===== config.mk =====
export PLATFORM = asap7
export DESIGN_NAME = execute_mem_storebuffer_checkpoints_mc
export DESIGN_NICKNAME = d
export VERILOG_FILES = /design/src/rtl/execute_mem_storebuffer_checkpoints_mc.sv
export SDC_FILE = /design/constraint.sdc
export NUM_CORES = 1
export LEC_CHECK = 0
export BUFFER_PORTS_ARGS = -buffer_cell BUFx2_ASAP7_75t_R
export CORE_MARGIN = 2
export CORE_UTILIZATION = 23
export CORNER = BC
export DETAILED_ROUTE_END_ITERATION = 10
export MAX_ROUTING_LAYER = M5
export PLACE_DENSITY_LB_ADDON = 0.12
export SETUP_SLACK_MARGIN = 40.0
export SLEW_MARGIN = 30
export SYNTH_ARGS = -nofsm -noshare
export SYNTH_HDL_FRONTEND = slang
export SYNTH_SLANG_ARGS = --single-unit

===== constraint.sdc =====
# times in ps, capacitances in fF
create_clock -name clk -period 292 [get_ports clk]
set_clock_uncertainty 20 [all_clocks]
set_input_delay 29.2 -clock clk [delete_from_list [all_inputs] [get_ports clk]]
set_output_delay 29.2 -clock clk [all_outputs]
set_load 5 [all_outputs]

===== src/rtl/execute_mem_storebuffer_checkpoints_mc.sv =====
// ============================================================================
// Module   : execute_mem_storebuffer_checkpoints_mc
// Brief    : Branch checkpoint table of one-hot store-buffer FIFO pointers,
//            aged by store commits, with a forwarded recovery read port.
// Revision : 1.0 - initial release
// ============================================================================
`default_nettype none

module execute_mem_storebuffer_checkpoints_mc #(
    parameter int CP_COUNT   = 4,
    parameter int CP_ADDR_W  = $clog2(CP_COUNT),
    parameter int PTR_W      = 7,
    parameter int COMMIT_MAX = 2,
    parameter int CNT_W      = $clog2(COMMIT_MAX + 1)
) (
    input  logic                 clk,
    input  logic                 reset,
    input  logic                 wea,
    input  logic [CP_ADDR_W-1:0] addra,
    input  logic [PTR_W-1:0]     dina_fifo_p,
    input  logic                 web,
    input  logic [CP_ADDR_W-1:0] addrb,
    output logic [PTR_W-1:0]     doutb_fifo_p,
    output logic                 doutb_valid,
    output logic                 doutb_err,
    input  logic [CNT_W-1:0]     wec_cnt,
    input  logic                 wed,
    input  logic [CP_ADDR_W-1:0] addrd,
    input  logic                 flush,
    output logic [CP_COUNT-1:0]  cp_valid,
    output logic                 cp_full,
    output logic                 err_any
);

    localparam logic [PTR_W-1:0] C_HEAD       = PTR_W'(1);
    localparam logic [CNT_W-1:0] C_COMMIT_MAX = CNT_W'(COMMIT_MAX);

    // Positions below bit n are the ones a commit of n would push past the head.
    function automatic logic [PTR_W-1:0] f_low_mask(input logic [CNT_W-1:0] n);
        return (C_HEAD << n) - C_HEAD;
    endfunction

    function automatic logic f_under(input logic [PTR_W-1:0] p, input logic [CNT_W-1:0] n);
        return |(p & f_low_mask(n));
    endfunction

    function automatic logic [PTR_W-1:0] f_shift(input logic [PTR_W-1:0] p, input logic [CNT_W-1:0] n);
        return (p >> n) | {{(PTR_W-1){1'b0}}, f_under(p, n)};
    endfunction

    logic [PTR_W-1:0]    r_ptr [CP_COUNT];
    logic [CP_COUNT-1:0] r_valid;
    logic [CP_COUNT-1:0] r_err;

    logic [CNT_W-1:0]    w_n;
    logic [PTR_W-1:0]    w_dina_s;
    logic                w_dina_u;
    logic [PTR_W-1:0]    w_ptr_s [CP_COUNT];
    logic [CP_COUNT-1:0] w_ptr_u;
    logic [CP_COUNT-1:0] w_wr_hit;
    logic [CP_COUNT-1:0] w_rel_hit;
    logic [PTR_W-1:0]    w_rd_ptr;
    logic                w_rd_err;
    logic                w_rd_vld;

    assign w_n      = (wec_cnt > C_COMMIT_MAX) ? C_COMMIT_MAX : wec_cnt;
    assign w_dina_s = f_shift(dina_fifo_p, w_n);
    assign w_dina_u = f_under(dina_fifo_p, w_n);

    // Per-entry decode; out-of-range addresses simply match no entry.
    always_comb begin
        for (int i = 0; i < CP_COUNT; i++) begin
            w_ptr_s[i]   = f_shift(r_ptr[i], w_n);
            w_ptr_u[i]   = f_under(r_ptr[i], w_n);
            w_wr_hit[i]  = wea & (addra == CP_ADDR_W'(i));
            w_rel_hit[i] = wed & (addrd == CP_ADDR_W'(i));
        end
    end

    always_ff @(posedge clk or posedge reset) begin
        if (reset) begin
            for (int i = 0; i < CP_COUNT; i++) begin
                r_ptr[i] <= C_HEAD;
            end
            r_valid <= '0;
            r_err   <= '0;
        end else begin
            for (int i = 0; i < CP_COUNT; i++) begin
                if (flush) begin
                    r_ptr[i]   <= w_ptr_s[i];
                    r_valid[i] <= 1'b0;
                    r_err[i]   <= 1'b0;
                end else if (w_wr_hit[i]) begin
                    r_ptr[i]   <= w_dina_s;
                    r_valid[i] <= 1'b1;
                    r_err[i]   <= w_dina_u;
                end else if (w_rel_hit[i]) begin
                    r_ptr[i]   <= w_ptr_s[i];
                    r_valid[i] <= 1'b0;
                end else begin
                    r_ptr[i]   <= w_ptr_s[i];
                    r_err[i]   <= r_err[i] | (r_valid[i] & w_ptr_u[i]);
                end
            end
        end
    end

    // Recovery read sees this cycle's commits and a same-cycle write.
    always_comb begin
        w_rd_ptr = C_HEAD;
        w_rd_err = 1'b0;
        w_rd_vld = 1'b0;
        for (int i = 0; i < CP_COUNT; i++) begin
            if (addrb == CP_ADDR_W'(i)) begin
                if (w_wr_hit[i] && !flush) begin
                    w_rd_ptr = w_dina_s;
                    w_rd_err = w_dina_u;
                    w_rd_vld = 1'b1;
                end else begin
                    w_rd_ptr = w_ptr_s[i];
                    w_rd_err = r_err[i] | w_ptr_u[i];
                    w_rd_vld = r_valid[i];
                end
            end
        end
    end

    assign doutb_fifo_p = w_rd_ptr;
    assign doutb_err    = w_rd_err;
    assign doutb_valid  = web & w_rd_vld & ~flush;
    assign cp_valid     = r_valid;
    assign cp_full      = &r_valid;
    assign err_any      = |(r_err & r_valid);

endmodule

`default_nettype wire


==> impl_metrics.tcl, run 1 <==
set metrics [dict create \
    ys_ff_latch 36 \
    reg2reg_depth 5 \
    hold_viol_final 0 \
    slew_viol_final 0 \
    dp_cells 494 \
    path_max_fanout 3 \
    rows 49 \
    dr_wl_m4_um 97 \
    fin_crit_sh_pct 94.1 \
    grt_pass1_wl_um 2000 \
    syn2layout_area_growth_pct 24.1 \
    hold_depth 3 \
    route.detailed.drc 0 \
    crit_slowest_cell "DFFASRHQNx1" \
    wl_m2_um 578 \
    initial_core_util_pct 23.6 \
    syn_area_um2 41.6 \
    cp-start-kind "flop" \
    power_density_nw_per_um2 9980 \
    grtUsageTotal_pct 7.07 \
    cts-buffers-inserted 5 \
    cp.required_ps 243 \
    netlist.area_leader.share_pct 32.8 \
    dieArea_um2 304 \
    gp_congestion 0.625 \
    placed_area_um2 47.7 \
    ioPinCount 36 \
    period_needed_ps 275 \
    power_mw 0.515 \
    die_width_um 17.4 \
    p_leak_nw 28.7 \
    h-tree-depth 2 \
    fmax_ghz 3.64 \
    crit_path_end_kind "output pin" \
    drive_gt1_share_pct 43.1 \
    wl_m3_um 644 \
    min_path_type "in2reg" \
    syn_area_per_cell_um2 0.123 \
    seq_area_frac_synth_pct 32.8 \
    grt_overflow_total 0 \
    fp.dieH_um 17.4 \
    drt-total-wl_um 1360 \
    maxSlewHeadroom_pct 69.5 \
    dp_slack_ps 16.9 \
    insertion_delay_ps 45 \
    final_cells 532 \
    cts.reportedPaths.clkPinSlew_ps 20 \
    outcome "finished, final reports clean" \
    insertedDiodeCount 0 \
    clock-sinks 36 \
    tritoncts "built" \
    initialDrtViolationCount 100 \
    cpPeakStageDelay_ps 50 \
    synth_cells 339 \
    core_um2 176 \
    grt_pass1_vias 3224 \
    dr.pass1.iters 4 \
    nFillCells 919 \
    synth.largest_area_cell "DFFASRHQNx1" \
    port_buffers 35 \
    worst_slack_ps 17.3 \
    critPathArrivalTime_ps 226 \
    vdd_drop_max_uv 2240 \
    via_per_inst 6.87 \
    clk_path_buf_depth 2 \
    rsz0062_at_grt "true" \
    finalSetupViolCount 0 \
    route.vias.total 3654 \
    tightest_slew_ps 97.7 \
    grt_max_degree 26 \
    hold-worst-slack_ps 1.36 \
    drtAntennaViolNets 0 \
    post-route-util_pct 29.2 \
    fin_area_um2 51.6 \
    synthTopCellsByArea "DFFASRHQNx1, OA211x2, AO21x1, NAND2x1, AND2x2" \
    crit_type "reg2out" \
    tns_ps 0 \
    hpwl_um 981 \
    synth_cell_types 34 \
    cts-root-buf "BUFx4" \
    fin_nets 454 \
    yosysWarnings 1 \
    wl_per_cell_um 2.56 \
    crit_chain "NAND2x1 > OA211x2 > OR3x1 > OA211x2 > OR3x1 > OA21x2 > BUFx6f" \
    maxCapViolations 0 \
]
==> routing by layer <==
layer  share of wire, %  GRT usage (%)
M6                    0              -
M7                    0              -
M5                  3.2           1.51
M2                   42           12.7
M3                   47           10.6
M4                  7.1           1.55
==> cell usage after synthesis <==
library cell / n
OR4x1: 6
OAI21x1: 5
OR3x1: 24
OAI22x1: 1
NOR2x1: 13
BUFx3: 6
INVx4: 2
NAND3x1: 2
OA21x2: 24
OA221x2: 1
OR2x2: 1
AO22x1: 4
AO21x1: 32
TIEHIx1: 1
AOI211x1: 2
NAND2x1: 29
OA22x2: 3
AND2x2: 28
BUFx6f: 2
INVx1: 36
OA211x2: 33
AO221x1: 2
BUFx2: 15
BUFx4f: 1
AO221x2: 2
AND3x1: 9
AO222x2: 1
INVx2: 2
AO32x1: 2
AND4x1: 4
AOI21x1: 8
AND4x2: 1
AO21x2: 1
DFFASRHQNx1: 36
==> kinds of logic after synthesis <==
logic type,share of synthesized area [%]
buffers and inverters,9.37
AO/OA/AOI/OAI,32.3
other,0.105
AND/OR/NAND/NOR,25.4
flip-flops,32.8
==> cells in the final DEF, fill, tap and decap left out, drive strengths merged, types with 2 or more instances in the layout <==
cell type,synthesis,final
AO22,4,4
AND3,9,9
AND2,28,28
OR3,24,24
AOI21,8,8
TIEHI,1,36
NOR2,13,14
AO21,33,33
AO32,2,2
BUF,24,81
NAND2,29,29
NAND3,2,2
AND4,5,5
OR4,6,6
INV,40,42
OA22,3,3
DFFASRHQN,36,36
OA21,24,24
OA211,33,33
AOI211,2,2
OAI21,5,5
AO221,4,4
==> registers in the layout, indices dropped and copies added (netlist names) <==
signal and count:
cp_valid 4, r_ptr 28, r_err 4
==> report_power, final <==
group          leakage (nW)  internal [mW]  switching (mW)
Sequential             4.01          0.152          0.0147
Clock                 0.723         0.0681          0.0761
Combinational          23.9          0.101           0.102
Total                  28.7          0.322           0.193
==> worst max-delay path: cells and delay by family (launching register included) <==
family                 cells  cell delay (ps)
AOI/OAI and AO/OA          3               66
buffers and inverters      1               14
DFF                        1               50
and+or+nand+nor            3               50
==> area by class of cell <==
type | count | area (µm²) | area share, %
clock buffer | 6 | 0.744 | 1.44
clock inverter | 2 | 0.160 | 0.311
inverter | 40 | 1.90 | 3.67
multi-input combinational | 239 | 24.2 | 46.9
sequential | 36 | 13.6 | 26.5
tap | 98 | 2.86 | 5.54
tie | 36 | 1.57 | 3.05
timing repair buffer | 75 | 6.53 | 12.7
==> final timing paths <==
path / start / endpoint / slack [ps]
setup / recovery: r_ptr[9] / doutb_fifo_p[1] / 17
hold / removal: dina_fifo_p[6] / r_ptr[6] / 1
setup reg to reg: r_ptr[8] / r_err[2] / 117
hold reg to reg: r_ptr[0] / r_ptr[0] / 33
max in group asynchronous: reset / r_ptr[14] / 178
min in group asynchronous: reset / r_ptr[22] / 8
==> timing repair <==
action / 4_1_cts / 5_1_grt
endpoints found under the hold margin: 22 / 0
cloned: 1 / 0
endpoints found under the setup margin: 9 / 8
resized for setup: 21 / 1
pin swaps: 12 / 7
setup buffers: 16 / 2
hold buffers: 11 / 0
Note: power is estimated with default switching activity, not from simulation.
==> run 2: changes to the inputs <==
--- a/config.mk
+++ b/config.mk
@@ -9,9 +9,10 @@
 export CORE_MARGIN = 2
 export CORE_UTILIZATION = 23
 export CORNER = BC
+export CTS_CLUSTER_SIZE = 16
 export DETAILED_ROUTE_END_ITERATION = 10
 export MAX_ROUTING_LAYER = M5
-export PLACE_DENSITY_LB_ADDON = 0.12
+export PLACE_DENSITY_LB_ADDON = 0.08
 export SETUP_SLACK_MARGIN = 40.0
 export SLEW_MARGIN = 30
 export SYNTH_ARGS = -nofsm -noshare
==> run 2 against run 1 <==
Global-route usage up 0.065 points. Via count down 1.5%. Critical path type unchanged. Cell area down 0.85%. Hold slack better by 0.47 ps. Setup slack better by 1.6 ps. Fmax up 0.58%. Critical endpoint unchanged.
==> impl_metrics.tcl, run 2 (synthesis results as in run 1) <==
set metrics [dict create \
    hpwl_um 1020 \
    grt_max_degree 21 \
    tritoncts "built" \
    rsz0062_at_grt "true" \
    grt_pass1_wl_um 2010 \
    maxCapViolations 0 \
    clock-sinks 36 \
    crit_path_end_kind "output pin" \
    ioPinCount 36 \
    period_needed_ps 273 \
    fin_area_um2 51.1 \
    drtAntennaViolNets 0 \
    min_path_type "in2async" \
    final_common_cell "BUFx2" \
    drive_gt1_share_pct 42.5 \
    crit-reg2reg-launch "r_ptr[8]" \
    power_density_nw_per_um2 9770 \
    insertion_delay_ps 43 \
    cts-buffers-inserted 5 \
    via_per_inst 6.78 \
    grtUsageTotal_pct 7.14 \
    fmax_ghz 3.66 \
    tightest_slew_ps 110 \
    final_cells 531 \
    fin_crit_sh_pct 93.5 \
    grt_overflow_total 0 \
    crit_start "r_ptr[9]" \
    dr.pass1.iters 5 \
    insertedDiodeCount 0 \
    port_buffers 35 \
    dp_cells 499 \
    cp-start-kind "flop" \
    route.detailed.drc 0 \
    hold_viol_final 0 \
    fp.dieH_um 17.4 \
    cts.reportedPaths.clkPinSlew_ps 18 \
    wl_per_cell_um 2.56 \
    largest_register_ffs 28 \
    initialDrtViolationCount 120 \
    critPathArrivalTime_ps 224 \
    rows 49 \
    h-tree-depth 2 \
    final_cell_mix "BUFx2, INVx1, DFFASRHQNx1, TIEHIx1, OA211x2" \
    outcome "finished, final reports clean" \
    path_max_fanout 3 \
    cts-root-buf "BUFx4" \
    core_um2 176 \
    top_register "r_ptr" \
    p_leak_nw 28.2 \
    drt-total-wl_um 1360 \
    maxSlewHeadroom_pct 65.7 \
    vdd_drop_max_uv 2020 \
    syn2layout_area_growth_pct 23.0 \
    tns_ps 0 \
    finalSetupViolCount 0 \
    slew_viol_final 0 \
    placed_area_um2 48.0 \
    route.vias.total 3601 \
    fin_nets 453 \
    cp.required_ps 243 \
    grt_pass1_vias 3298 \
    clk_path_buf_depth 2 \
    initial_core_util_pct 23.6 \
    crit_type "reg2out" \
    die_width_um 17.4 \
    gp_congestion 0.598 \
    dieArea_um2 304 \
    nFillCells 884 \
]
[run 2: cell count changes in the layout (fill, tap and decap cells not counted), moves of 2 or more]
cell / before / now
BUFx3: 28 / 31
BUFx2: 38 / 40
BUFx6f: 9 / 6
INVx3: 2 / 0
[run 2: timing repair]
item,4_1_cts,5_1_grt
endpoints found under the hold margin,18,0
setup buffers,11,4
setup endpoints to repair,8,9
pin swaps,7,9
hold buffers,9,0
cloned,0,0
gates resized for setup,15,1
[run 2: where the power goes]
group / switching, mW / internal (mW)
Sequential: 0.0151 / 0.153
Clock: 0.0676 / 0.0651
Combinational: 0.100 / 0.0989
[run 2: worst paths after layout]
| check | slack (ps) | cells past startpoint | to |
|---|---|---|---|
| worst max-delay path | 19 | 7 | doutb_fifo_p[1] |
| worst min-delay path | 2 | 3 | r_err[1] |
| worst max register to register | 114 | 5 | r_err[2] |
| worst min register to register | 33 | 2 | r_ptr[21] |
| max in group asynchronous | 186 | 4 | r_ptr[25] |
| min in group clk | 3 | 3 | r_ptr[13] |
[run 2: through the flow]
step / util (%) / power [mW] / hold slack (ps) / setup WS (ps)
6_report: 29.0 / 0.500 / 1.83 / 18.9
5_1_grt: 29.0 / 0.518 / 2.40 / 10.9
4_1_cts: 28.8 / 0.501 / 2.12 / 17.0
3_5_place_dp: 27.2 / 0.356 / 32.6 / 19.3
3_3_place_gp: 27.2 / 0.357 / 33.2 / 19.8
2_1_floorplan: - / 0.318 / 18.5 / 56.2
[run 2: area by class of cell]
| cell class | count | area, µm² | share of cell area [%] |
|---|---|---|---|
| clock buffer | 8 | 0.831 | 1.62 |
| tap | 98 | 2.86 | 5.59 |
| timing repair buffer | 75 | 6.36 | 12.4 |
| multi-input combinational | 238 | 24.0 | 46.9 |
| sequential | 36 | 13.6 | 26.7 |
| tie | 36 | 1.57 | 3.08 |
| inverter | 40 | 1.87 | 3.65 |
[run 2: worst max-delay path: stages, from the launching register on]
cell         delay (ps)
DFFASRHQNx1          50
NAND2x1               8
OA211x2              25
OR3x1                22
OA211x2              26
OR3x1                20
OA21x2               14
BUFx6f               14
[run 2: layer usage]
metal  wire length [µm]  GRT usage (%)  vias up  part of all wire (%)
M6                    0              -        0                     0
M3                  653           10.5      178                    48
M5                   38           1.39        0                   2.8
M4                  102           1.90       29                   7.5
M2                  566           12.9     2055                    42
M1                    -              -     1339                     -
M7                    0              -        -                     0
==> run 3: changes to the inputs <==
--- a/config.mk
+++ b/config.mk
@@ -7,12 +7,12 @@
 export LEC_CHECK = 0
 export BUFFER_PORTS_ARGS = -buffer_cell BUFx2_ASAP7_75t_R
 export CORE_MARGIN = 2
-export CORE_UTILIZATION = 23
+export CORE_UTILIZATION = 64
 export CORNER = BC
 export CTS_CLUSTER_SIZE = 16
 export DETAILED_ROUTE_END_ITERATION = 10
 export MAX_ROUTING_LAYER = M5
-export PLACE_DENSITY_LB_ADDON = 0.08
+export PLACE_DENSITY = 0.88
 export SETUP_SLACK_MARGIN = 40.0
 export SLEW_MARGIN = 30
 export SYNTH_ARGS = -nofsm -noshare
==> run 3 against run 2 <==
Cell area fell by 3.2%. Count of clock-buffer cells in the layout decreased by 1. Non-clock buffer count decreased by 6. Die area fell by 52%.
==> impl_metrics.tcl, run 3 (synthesis results as in run 1) <==
set metrics [dict create \
    outcome "finished, final reports clean" \
    fp.dieH_um 12.1 \
    route.detailed.drc 0 \
    clk_path_buf_depth 2 \
    dr.pass1.iters 7 \
    grt_max_degree 31 \
    fmax_ghz 3.61 \
    finalSetupViolCount 0 \
    drt-total-wl_um 1080 \
    path_max_fanout 2 \
    cpLargestDelayFamily "simple AND/OR/NAND/NOR gates" \
    tritoncts "built" \
    cts-buffers-inserted 5 \
    fin_nets 447 \
    top_register "r_ptr" \
    hold-worst-slack_ps 1.01 \
    rsz0062_at_grt "true" \
    via_per_inst 7.56 \
    tns_ps 0 \
    maxSlewHeadroom_pct 53.3 \
    hold_viol_final 0 \
    tightest_slew_ps 150 \
    port_buffers 35 \
    cp-start-kind "flop" \
    final_cells 485 \
    crit_slowest_cell "DFFASRHQNx1" \
    clock-sinks 36 \
    fin_crit_sh_pct 94.8 \
    drtAntennaViolNets 0 \
    largest_register_ffs 28 \
    maxCapViolations 0 \
    grt_pass1_wl_um 1620 \
    insertion_delay_ps 40 \
    crit_path_end_kind "output pin" \
    p_leak_nw 27.8 \
    ioPinCount 36 \
    period_needed_ps 277 \
    insertedDiodeCount 0 \
    die_width_um 12.1 \
    cpPeakStageDelay_ps 47 \
    cts-root-buf "BUFx2" \
    dp_cells 454 \
    rows 29 \
    hpwl_um 790 \
    drive_gt1_share_pct 42.4 \
    syn2layout_area_growth_pct 19.0 \
    vdd_drop_max_uv 3130 \
    final_cell_mix "BUFx2, DFFASRHQNx1, TIEHIx1" \
    wl_per_cell_um 2.22 \
    grt_pass1_vias 3188 \
    nFillCells 339 \
    gp_congestion 0.695 \
    cts.reportedPaths.clkPinSlew_ps 27 \
    crit_chain "AND2x2 > AO21x1 > OR3x1 > OA211x2 > OR3x1 > NAND2x1 > BUFx3" \
    min_path_type "in2reg" \
    initialDrtViolationCount 93 \
    cpMostUsedCell "OR3x1" \
    crit_buf_inv 1 \
    final_common_cell "BUFx2" \
    cp.required_ps 243 \
    h-tree-depth 2 \
    route.vias.total 3666 \
    fin_area_um2 49.5 \
    core_um2 62.6 \
    critPathArrivalTime_ps 228 \
    placed_area_um2 46.3 \
    crit_type "reg2out" \
    initial_core_util_pct 66.4 \
    dieArea_um2 145 \
    grtUsageTotal_pct 11.1 \
    slew_viol_final 0 \
    grt_overflow_total 0 \
    power_density_nw_per_um2 9800 \
]
[run 3: changes by cell type in the layout (fill, tap and decap cells not counted), sizes merged]
| cell | before | now |
|---|---|---|
| BUF | 83 | 76 |
| INV | 40 | 41 |
[run 3: worst register-to-register path, stage delays in order (launching register included)]
cell	delay [ps]
DFFASRHQNx1	49
BUFx3	18
BUFx3	13
OA21x2	16
OA211x2	23
AOI21x1	11
BUFx3	14
[run 3: what timing repair did]
item,CTS,global route
pin swaps,10,13
endpoints found under the hold margin,11,0
hold buffers,7,0
setup buffers,10,6
gates resized for setup,19,1
setup endpoints to repair,8,8
[run 3: layout make-up]
| cell class | instances | area [µm²] | share of cell area (%) |
|---|---|---|---|
| multi-input combinational | 238 | 24.1 | 48.7 |
| sequential | 36 | 13.6 | 27.6 |
| timing repair buffer | 69 | 5.82 | 11.8 |
| inverter | 40 | 1.88 | 3.80 |
| tap | 58 | 1.69 | 3.42 |
| tie | 36 | 1.57 | 3.18 |
| clock buffer | 7 | 0.714 | 1.44 |
| clock inverter | 1 | 0.0729 | 0.147 |
[run 3: metrics by stage]
step	worst slack (ps)	util [%]	power [mW]
final	15.2	79.1	0.485
after floorplan	56.2	-	0.318
after detailed placement	18.3	74.0	0.349
after global placement	20.6	74.0	0.347
after CTS	20.7	78.2	0.479
after global routing	10.8	79.1	0.496
[run 3: final timing paths]
kind / from / to / slack, ps / cells past startpoint
setup / recovery: r_ptr[27] / doutb_fifo_p[5] / 15 / 7
hold / removal: addra[0] / r_ptr[12] / 1 / 3
setup reg to reg: r_ptr[9] / r_ptr[7] / 114 / 6
hold reg to reg: r_ptr[21] / r_ptr[21] / 36 / 2
max in group asynchronous: reset / r_ptr[18] / 183 / 3
min in group asynchronous: reset / r_ptr[15] / 3 / 2
[run 3: power by group]
| group | internal, mW | total [mW] | switching, mW |
|---|---|---|---|
| Combinational | 0.0971 | 0.196 | 0.0984 |
| Clock | 0.0558 | 0.122 | 0.0664 |
| Sequential | 0.152 | 0.167 | 0.0150 |
| Total | 0.305 | 0.485 | 0.180 |
[run 3: layer usage]
| layer | vias up | part of all wire, % | wire (µm) | GRT usage, % |
|---|---|---|---|---|
| M2 | 1911 | 30 | 321 | 18.8 |
| M5 | 0 | 3.8 | 41 | 2.52 |
| M3 | 386 | 49 | 532 | 17.1 |
| M1 | 1327 | - | - | - |
| M6 | 0 | 0 | 0 | - |
| M7 | - | 0 | 0 | - |
| M4 | 42 | 17 | 182 | 2.94 |
